<file path="src/rtl/median_window_loader.sv">
// median_window_loader: feeds 4x4 pixel neighbourhoods to the median sorting network.
// Reads 8-bit pixels from a synchronous image ROM in raster order. The first window of
// each row is loaded in full. Every later step fetches only the new rightmost column and
// slides the window left by one column.
//
// Ports:
//   clk, rst_n          clock, asynchronous active-low reset
//   start               frame start pulse, ignored while busy
//   busy                frame in progress
//   ird, iaddr, idata   ROM read enable / address / data (data arrives one cycle after ird)
//   win_valid/ready     window handshake to the sorter
//   win_data            sixteen 13-bit keys {pixel, slot}, slot k at bits [13k+12:13k]
//   win_x, win_y        anchor coordinate of the presented window
//   done                one-cycle pulse after the last window is accepted
module median_window_loader #(
    parameter int unsigned IMG_W = 128,
    parameter int unsigned IMG_H = 128,
    parameter int unsigned AW    = 14,
    localparam int unsigned XW   = $clog2(IMG_W),
    localparam int unsigned YW   = $clog2(IMG_H)
) (
    input  logic          clk,
    input  logic          rst_n,
    input  logic          start,
    output logic          busy,
    output logic          ird,
    output logic [AW-1:0] iaddr,
    input  logic [7:0]    idata,
    output logic          win_valid,
    input  logic          win_ready,
    output logic [207:0]  win_data,
    output logic [XW-1:0] win_x,
    output logic [YW-1:0] win_y,
    output logic          done
);

    typedef enum logic [2:0] {StIdle, StPrime, StEmit, StFetch, StShift, StDone} state_e;

    state_e        state_q, state_d;
    logic [XW-1:0] x_q, x_d;
    logic [YW-1:0] y_q, y_d;
    logic [4:0]    cnt_q, cnt_d;
    logic [AW-1:0] iaddr_q, iaddr_d;
    logic [7:0]    pix_q [16];
    logic [7:0]    pix_d [16];
    logic [7:0]    stg_q [4];
    logic [7:0]    stg_d [4];

    // Pending capture: the slot addressed last cycle is written when idata is valid.
    logic          cap_en_q, cap_en_d;
    logic          cap_rd_q, cap_rd_d;
    logic          cap_stg_q, cap_stg_d;
    logic [3:0]    cap_idx_q, cap_idx_d;

    logic          slot_act;
    logic          to_stg;
    logic [3:0]    slot_idx;
    int            rd_col;
    int            rd_row;
    logic          in_rng;
    logic [7:0]    cap_val;

    // Control: state, coordinates, slot counter and ROM request
    always_comb begin
        state_d   = state_q;
        x_d       = x_q;
        y_d       = y_q;
        cnt_d     = cnt_q;
        slot_act  = 1'b0;
        to_stg    = 1'b0;
        slot_idx  = '0;
        rd_col    = 0;
        rd_row    = 0;
        win_valid = 1'b0;
        done      = 1'b0;

        unique case (state_q)
            StIdle: begin
                if (start) begin
                    x_d     = '0;
                    y_d     = '0;
                    cnt_d   = '0;
                    state_d = StPrime;
                end
            end
            StPrime: begin
                // Column-major walk: cnt[3:2] is the column, cnt[1:0] the row; 16 is drain.
                if (cnt_q == 5'd16) begin
                    state_d = StEmit;
                end else begin
                    slot_act = 1'b1;
                    slot_idx = {cnt_q[1:0], cnt_q[3:2]};
                    rd_col   = int'(x_q) - 1 + int'(cnt_q[3:2]);
                    rd_row   = int'(y_q) - 1 + int'(cnt_q[1:0]);
                    cnt_d    = cnt_q + 5'd1;
                end
            end
            StEmit: begin
                win_valid = 1'b1;
                if (win_ready) begin
                    cnt_d = '0;
                    if (x_q == XW'(IMG_W - 1)) begin
                        if (y_q == YW'(IMG_H - 1)) begin
                            state_d = StDone;
                        end else begin
                            x_d     = '0;
                            y_d     = y_q + YW'(1);
                            state_d = StPrime;
                        end
                    end else begin
                        x_d     = x_q + XW'(1);
                        state_d = StFetch;
                    end
                end
            end
            StFetch: begin
                // x has already advanced, so the new right column is x+2.
                if (cnt_q == 5'd4) begin
                    state_d = StShift;
                end else begin
                    slot_act = 1'b1;
                    to_stg   = 1'b1;
                    slot_idx = {2'b00, cnt_q[1:0]};
                    rd_col   = int'(x_q) + 2;
                    rd_row   = int'(y_q) - 1 + int'(cnt_q[1:0]);
                    cnt_d    = cnt_q + 5'd1;
                end
            end
            StShift: begin
                state_d = StEmit;
            end
            StDone: begin
                done    = 1'b1;
                state_d = StIdle;
            end
            default: begin
                state_d = StIdle;
            end
        endcase

        in_rng  = (rd_col >= 0) && (rd_col < int'(IMG_W)) &&
                  (rd_row >= 0) && (rd_row < int'(IMG_H));
        ird     = slot_act && in_rng;
        iaddr_d = ird ? AW'(rd_row * int'(IMG_W) + rd_col) : iaddr_q;

        cap_en_d  = slot_act;
        cap_rd_d  = ird;
        cap_stg_d = to_stg;
        cap_idx_d = slot_idx;
    end

    assign iaddr = iaddr_d;
    assign busy  = (state_q != StIdle) && (state_q != StDone);
    assign win_x = x_q;
    assign win_y = y_q;

    // Datapath: window and staging column updates
    always_comb begin
        pix_d   = pix_q;
        stg_d   = stg_q;
        cap_val = 8'h00;

        // Out-of-image slots are written with zero, not with whatever idata carries.
        if (cap_en_q) begin
            cap_val = cap_rd_q ? idata : 8'h00;
            if (cap_stg_q) begin
                stg_d[cap_idx_q[1:0]] = cap_val;
            end else begin
                pix_d[cap_idx_q] = cap_val;
            end
        end

        if (state_q == StShift) begin
            for (int r = 0; r < 4; r++) begin
                for (int c = 0; c < 3; c++) begin
                    pix_d[4*r + c] = pix_q[4*r + c + 1];
                end
                pix_d[4*r + 3] = stg_q[r];
            end
        end
    end

    // Keys are built from slot position, so shifted pixels pick up their new slot index.
    always_comb begin
        win_data = '0;
        if (state_q == StEmit) begin
            for (int k = 0; k < 16; k++) begin
                win_data[13*k +: 13] = {pix_q[k], 5'(k)};
            end
        end
    end

    always_ff @(posedge clk or negedge rst_n) begin
        if (!rst_n) begin
            state_q   <= StIdle;
            x_q       <= '0;
            y_q       <= '0;
            cnt_q     <= '0;
            iaddr_q   <= '0;
            cap_en_q  <= 1'b0;
            cap_rd_q  <= 1'b0;
            cap_stg_q <= 1'b0;
            cap_idx_q <= '0;
            for (int i = 0; i < 16; i++) begin
                pix_q[i] <= '0;
            end
            for (int i = 0; i < 4; i++) begin
                stg_q[i] <= '0;
            end
        end else begin
            state_q   <= state_d;
            x_q       <= x_d;
            y_q       <= y_d;
            cnt_q     <= cnt_d;
            iaddr_q   <= iaddr_d;
            cap_en_q  <= cap_en_d;
            cap_rd_q  <= cap_rd_d;
            cap_stg_q <= cap_stg_d;
            cap_idx_q <= cap_idx_d;
            pix_q     <= pix_d;
            stg_q     <= stg_d;
        end
    end

endmodule
</file>
<file path="config.mk">
export PLATFORM = asap7
export DESIGN_NAME = median_window_loader
export DESIGN_NICKNAME = d
export VERILOG_FILES = /design/src/rtl/median_window_loader.sv
export SDC_FILE = /design/constraint.sdc
export NUM_CORES = 1
export LEC_CHECK = 0
export ABC_AREA = 1
export BUFFER_PORTS_ARGS = -buffer_cell BUFx4_ASAP7_75t_R
export CAP_MARGIN = 20
export CORE_ASPECT_RATIO = 1.5
export CORE_UTILIZATION = 55
export CORNER = WC
export DETAILED_ROUTE_END_ITERATION = 10
export PLACE_DENSITY = 0.8
export SYNTH_ARGS = -nofsm -noshare
export SYNTH_HDL_FRONTEND = slang
export SYNTH_SLANG_ARGS = --single-unit
export TNS_END_PERCENT = 100
</file>
<file path="constraint.sdc">
# times in ps, capacitances in fF
create_clock -name clk -period 710 [get_ports clk]
set_input_delay 71 -clock clk [delete_from_list [all_inputs] [get_ports clk]]
set_output_delay 71 -clock clk [all_outputs]
set_load 1 [all_outputs]
</file>
==> results of run 1 <==
cells in the final DEF (no fill, tap or decap), types with 51 or more instances in the layout:
master       count
INVx1          208
DFFASRHQNx1    203
TIEHIx1        203
AND3x1         192
BUFx4          189
AO21x1         130
NOR2x1          81
AO32x1          80
BUFx2           64
AO221x1         56
AND2x2          51
power groups by stage:
stage	Sequential (W)	Combinational, W	Clock [W]
after floorplan	0.000360	0.000629	0
after global placement	0.000364	0.000775	0
after detailed placement	0.000365	0.000783	0
after CTS	0.000359	0.000842	0.000193
after global routing	0.000363	0.000905	0.000201
final	0.000359	0.000869	0.000193
state kept, by name, indices dropped and copies added (netlist names):
name / flops
cap_en_q: 1
cap_idx_q: 4
cnt_q: 5
win_y: 7
cap_stg_q: 1
state_q: 3
pix_q: 128
stg_q: 32
iaddr_q: 14
win_x: 7
cap_rd_q: 1
through the flow:
stage                     worst slack (ps)  instance area, um2  std cells  total power [W]   util
after floorplan                       33.9                 187       1593         0.000990      -
after global placement                14.4                 203       1832          0.00114  0.647
after detailed placement            -0.404                 203       1832          0.00115  0.647
after CTS                            -83.0                 212       1888          0.00139  0.674
after global routing                  -102                 213       1901          0.00147  0.678
final                                -80.6                 213       1901          0.00142  0.678
worst paths after layout:
kind | endpoint | slack (ps)
worst max-delay path | iaddr[13] | -81
worst min-delay path | pix_q[24] | -1
max in group asynchronous | pix_q[104] | 486
min in group clk | stg_q[31] | 28
worst min register to register | iaddr_q[10] | 84
worst max register to register | win_y[3] | 51
timing repair:
item | CTS | global route
setup buffers | 32 | 13
pin swaps | 23 | 12
gates cloned | 3 | 0
gates resized for setup | 42 | 4
endpoints found under the hold margin | 70 | 0
hold buffers | 1 | 0
endpoints found under the setup margin | 48 | 15
cells by family (layout without fill, tap and decap cells):
family	after synthesis	count (layout)	share of synthesized area
simple gates	406	406	0.212
other cells	2	251	0.000497
compound gates	324	324	0.202
xor+xnor	17	17	0.0157
fa+ha+maj	2	2	0.00191
buf+inv	390	538	0.130
flops	203	203	0.438
worst register-to-register path, delay by kind of cell, from the launching register on:
| family | cells | stage delay (ps) |
|---|---|---|
| simple gates | 4 | 236 |
| buf+inv | 4 | 155 |
| flops | 1 | 138 |
| compound gates | 3 | 101 |
per-layer routing:
layer	routed length (um)	up-vias
M1	-	5000
M2	1270	7483
M3	2380	1250
M4	546	191
M5	196	0
M6	0	0
M7	0	-
cell type report:
| class | count | area [um2] |
|---|---|---|
| fillers | 1624 | 101 |
| clock buffers | 17 | 4.39 |
| inverters | 228 | 10.5 |
| repair buffers | 287 | 28.1 |
| multi-input cells | 749 | 76.5 |
| flip-flops and latches | 203 | 77.0 |
| tie cells | 251 | 11.0 |
| well taps | 160 | 4.67 |
| repair inverters | 3 | 0.262 |
| clock inverters | 3 | 0.292 |
==> flow_summary.ini, run 1 <==
[clocking]
clk_transition_reported_paths_ps = 24
cts_made_buffers = 12
clock_tree.root_cell = BUFx8
clock_sink_count = 203
clock_latency_ps = 112
clock_tree_from_tritoncts = done
htree_levels = 1
clock_path_buffers = 3

[cells_and_area]
share_of_cells_above_drive_strength_1 = 0.255
area.growth.synth_to_final_pct = 20.9
num-nets-final = 1748
insertedDiodeCount = 0

[critical_path]
cp_bufs_invs = 3
crit_type = reg2out
r2r_cells = 11
end_kind = primary output
critical_path_cell_count = 15
worst-path-max-fanout = 7
critical_path.startpoint_type = flop
arrival_time_of_the_worst_setup_path_ps = 720
regToRegStartpoint = state_q[1]
crit_start = win_x[1]
cell_family_with_the_largest_share_of_critical_path_delay = simple AND/OR/NAND/NOR gates
crit_path_max_incr_delay_ps = 96
cp_common_cell = NAND2x2
worst_path_max_delay_cell = DFFASRHQNx1
timing.critical_path.required_ps = 639
timing.critical_path.cells = BUFx6f -> NAND2x2 -> NOR2x2 -> NAND2x2 -> NAND2x2 -> NAND2x1 -> NOR2x1 -> NAND2x1 -> OAI21x1 -> OR2x2 -> OR3x2 -> BUFx6f -> AND2x2 -> AOI21x1 -> BUFx4f

[power]
internal-power_w = 0.000800
irDropWorstVdd_mv = 3.36
power.share.clock = 0.136
power_density_nw_per_um2 = 6680
p_sw_w = 0.000618
power.share.sequential = 0.253
p_leak_nw = 2590
share_comb_of_total_power = 0.612
swShare = 0.435

[sta]
final-max-slew-violation-count = 0
timing.slew.headroom = 0.250
share_of_the_cycle_needed_by_the_critical_path_after_routing = 1.11
rsz0062_at_grt = true
worstMarginPinSlew_ps = 240
post-route-worst-setup-slack_ps = -80.6
fin_worst_skew_ps = 8.70
finalCriticalPeriod_ps = 791
final_layout_setup_total_negative_slack_ps = -1067
fin_worst_hold_slack_ps = -1.47
final-setup-viol-count = 15
fmaxAchievable_mhz = 1260
report.final.hold_viol_count = 1

[synth]
async_flop_share = 1.00
yosys_register_bits = 203
netlist_area_um2 = 176
post-synth-top-area-fraction = 0.438
synth_most_common_cell = INVx1
syn_area_per_cell_um2 = 0.131
synthCells = 1344
synth.yosys.seq_area_share = 0.438
yosys_most_used_dff = DFFASRHQNx1
synthTopCellsByArea = DFFASRHQNx1 (44%), AND3x1 (9.6%), AO21x1 (6.5%)
post_synth_num_cell_types = 45
count_of_yosys_warnings_during_synthesis = 1
synth_top_area_cell = DFFASRHQNx1
synth_commonest_cells = INVx1 (213), DFFASRHQNx1 (203), AND3x1 (193)

[route]
drtAntennaViolNets = 0
detail_route.vias_per_cell = 7.32
vias = 13900
drc_violations = 0
routed_wirelength_um = 4390
wire_length_per_cell_after_detailed_routing_um = 2.31
dr.pass1.iters = 4
initialDrtViolationCount = 459

[floorplanning]
dieWidth_um = 16.6
die_h_um = 23.9
start_util = 0.561
core_um2 = 314
placementRows = 80
ios = 252
die-area_um2 = 397

[global_route]
first_global_vias = 12400
global_route.usage.m3 = 0.300
grt_overflow_total = 0
groute.layer.m2.usage = 0.262
groute.layer.m4.usage = 0.0276
wire_length_of_the_first_global_routing_pass_um = 6630
grt_start_max_net_pins = 124
gr-usage-all-layers = 0.129
grt_busiest_layer = M3

[status]
outcome = finished with violations
failed_checks = negative hold slack, negative setup slack

[place]
dp.final_hpwl_um = 3210
gp_congestion = 0.594
portBuffers = 203

[flow_run]
max-cap-violations = 0

[worst_hold_path]
worstHoldPathType = in2async
Power figures use the tool's default switching activity.
==> run 2, diff against run 1 <==
PLACE_DENSITY = 0.77   (was 0.8)
SETUP_SLACK_MARGIN = 50.0   (was not set)
==> run 2 against run 1 <==
  * The run ends with negative setup slack unresolved
  * Largest power group unchanged
  * Global-route usage increased by 0.30 points
  * Die area unchanged
  * First-iteration DRC count increased by 1.5%
  * Hold slack improved by 25 ps
==> flow_summary.ini, run 2 (same netlist as run 1, synthesis figures left out) <==
[route]
dr.pass1.iters = 5
drc_violations = 0
detail_route.vias_per_cell = 7.32
drtAntennaViolNets = 0
routed_wirelength_um = 4500
wire_length_per_cell_after_detailed_routing_um = 2.34
vias = 14100
initialDrtViolationCount = 466

[power]
p_total_w = 0.00144
share_comb_of_total_power = 0.617
p_sw_w = 0.000629
power.share.clock = 0.134
irDropWorstVdd_mv = 3.99
p_leak_nw = 2650
power_density_nw_per_um2 = 6710
internal-power_w = 0.000812
power.share.sequential = 0.248
swShare = 0.436

[cells_and_area]
layout_commonest_cell = INVx1
final_cell_mix = INVx1 (208), DFFASRHQNx1 (203), TIEHIx1 (203), AND3x1 (190), BUFx4 (188)
reg_top3 = pix_q: 128 flops, stg_q: 32 flops, iaddr_q: 14 flops
share_of_cells_above_drive_strength_1 = 0.267
largest_register_ff_count = 128
registers.top_by_ff_count = pix_q
area.growth.synth_to_final_pct = 22.4
num-nets-final = 1770
insertedDiodeCount = 0

[sta]
report.final.hold_viol_count = 0
fin_worst_hold_slack_ps = 23.7
fmaxAchievable_mhz = 1250
share_of_the_cycle_needed_by_the_critical_path_after_routing = 1.12
worstMarginPinSlew_ps = 319
fin_worst_skew_ps = 10.5
final-setup-viol-count = 15
final-max-slew-violation-count = 0
timing.slew.headroom = 0.00421
rsz0062_at_grt = true
finalCriticalPeriod_ps = 798
post-route-worst-setup-slack_ps = -88.2

[floorplanning]
die_h_um = 23.9
core_um2 = 314
die-area_um2 = 397
placementRows = 80
start_util = 0.561
ios = 252
dieWidth_um = 16.6

[critical_path]
timing.rr.end = iaddr_q[13]
crit_type = reg2out
timing.critical_path.required_ps = 639
r2r_cells = 15
arrival_time_of_the_worst_setup_path_ps = 727
critical_path.startpoint_type = flop
regToRegSetupSlack_ps = 64
end_kind = primary output
worst-path-max-fanout = 6
regToRegStartpoint = win_y[0]

[flow_run]
max-cap-violations = 0

[clocking]
clk_transition_reported_paths_ps = 25
htree_levels = 1
clock_tree.root_cell = BUFx8
clock_tree_from_tritoncts = done
clock_path_buffers = 3
clock_latency_ps = 113
clock_sink_count = 203
cts_made_buffers = 13

[place]
placement.setup.worst_slack_ps = -3.83
gp_congestion = 0.584
dp.final_hpwl_um = 3240
portBuffers = 203

[status]
failed_checks = negative setup slack
outcome = finished with violations

[global_route]
grt_overflow_total = 0
gr-usage-all-layers = 0.132
grt_start_max_net_pins = 122
wire_length_of_the_first_global_routing_pass_um = 6750
first_global_vias = 12500

[worst_hold_path]
worstHoldPathType = in2async
## run 2: cell count changes in the layout (fill, tap and decap cells not counted), sizes merged
cell	before	now
CKINVDC	0	1
INV	234	233
BUF	304	325
## run 2: worst max-delay path by stage
| stage | to | startpoint | cells after the start | slack [ps] |
|---|---|---|---|---|
| after floorplan | iaddr[12] | win_y[0] | 15 | 46 |
| after global routing | iaddr[13] | win_x[1] | 17 | -107 |
| after global placement | iaddr[13] | win_y[0] | 14 | 12 |
| after CTS | iaddr[13] | win_y[0] | 15 | -89 |
| after detailed placement | iaddr[2] | win_y[0] | 14 | -4 |
| final | iaddr[2] | win_x[2] | 13 | -88 |
## run 2: power groups by stage
stage	Sequential, W	Clock [W]	Combinational [W]
after floorplan	0.000360	0	0.000630
after global placement	0.000364	0	0.000778
after detailed placement	0.000364	0	0.000786
after CTS	0.000359	0.000195	0.000857
after global routing	0.000363	0.000202	0.000928
final	0.000359	0.000194	0.000891
## run 2: per-stage QoR
stage / util / cells / instance area, um2 / setup TNS (ps)
6_report: 0.686 / 1922 / 215 / -1124
5_1_grt: 0.686 / 1922 / 215 / -1387
4_1_cts: 0.679 / 1900 / 213 / -1016
3_5_place_dp: 0.649 / 1840 / 204 / -7.75
3_3_place_gp: 0.649 / 1840 / 204 / 0
2_1_floorplan: - / 1593 / 187 / 0
## run 2: routing by layer
| layer | vias to the layer above | wire, um | part of all wire | track usage |
|---|---|---|---|---|
| M7 | - | 0 | 0 | 0 |
| M4 | 205 | 545 | 0.12 | 0.0306 |
| M5 | 2 | 171 | 0.038 | 0.0266 |
| M3 | 1267 | 2510 | 0.56 | 0.315 |
| M1 | 5042 | - | - | - |
| M6 | 2 | 0 | 0 | 0 |
| M2 | 7548 | 1270 | 0.28 | 0.263 |
## run 2: area by class of cell
type | count | area, um2
Fill cell | 1687 | 98.6
Sequential cell | 203 | 77.0
Multi-Input combinational cell | 749 | 76.9
Timing Repair Buffer | 308 | 30.0
Tie cell | 251 | 11.0
Inverter | 228 | 10.5
Tap cell | 160 | 4.67
Clock buffer | 17 | 4.33
Clock inverter | 3 | 0.554
Timing Repair inverter | 3 | 0.321
## run 2: repair_timing
item,CTS,global route
gates cloned,3,0
pin swaps,27,20
endpoints found under the setup margin,113,36
hold buffers,1,1
setup buffers,36,21
endpoints found under the hold margin,81,3
gates resized for setup,54,9
## run 2: critical path, cell delays in order, from the launching register on
cell         delay [ps]
DFFASRHQNx1         125
NAND3x2              57
BUFx2                41
XOR2x2               45
OAI21x1              17
NOR2x1               30
NAND2x1              29
OAI21x1              19
OR2x2                37
OR3x2                76
INVx5                29
NOR2x1               22
AO21x2               42
BUFx4                40
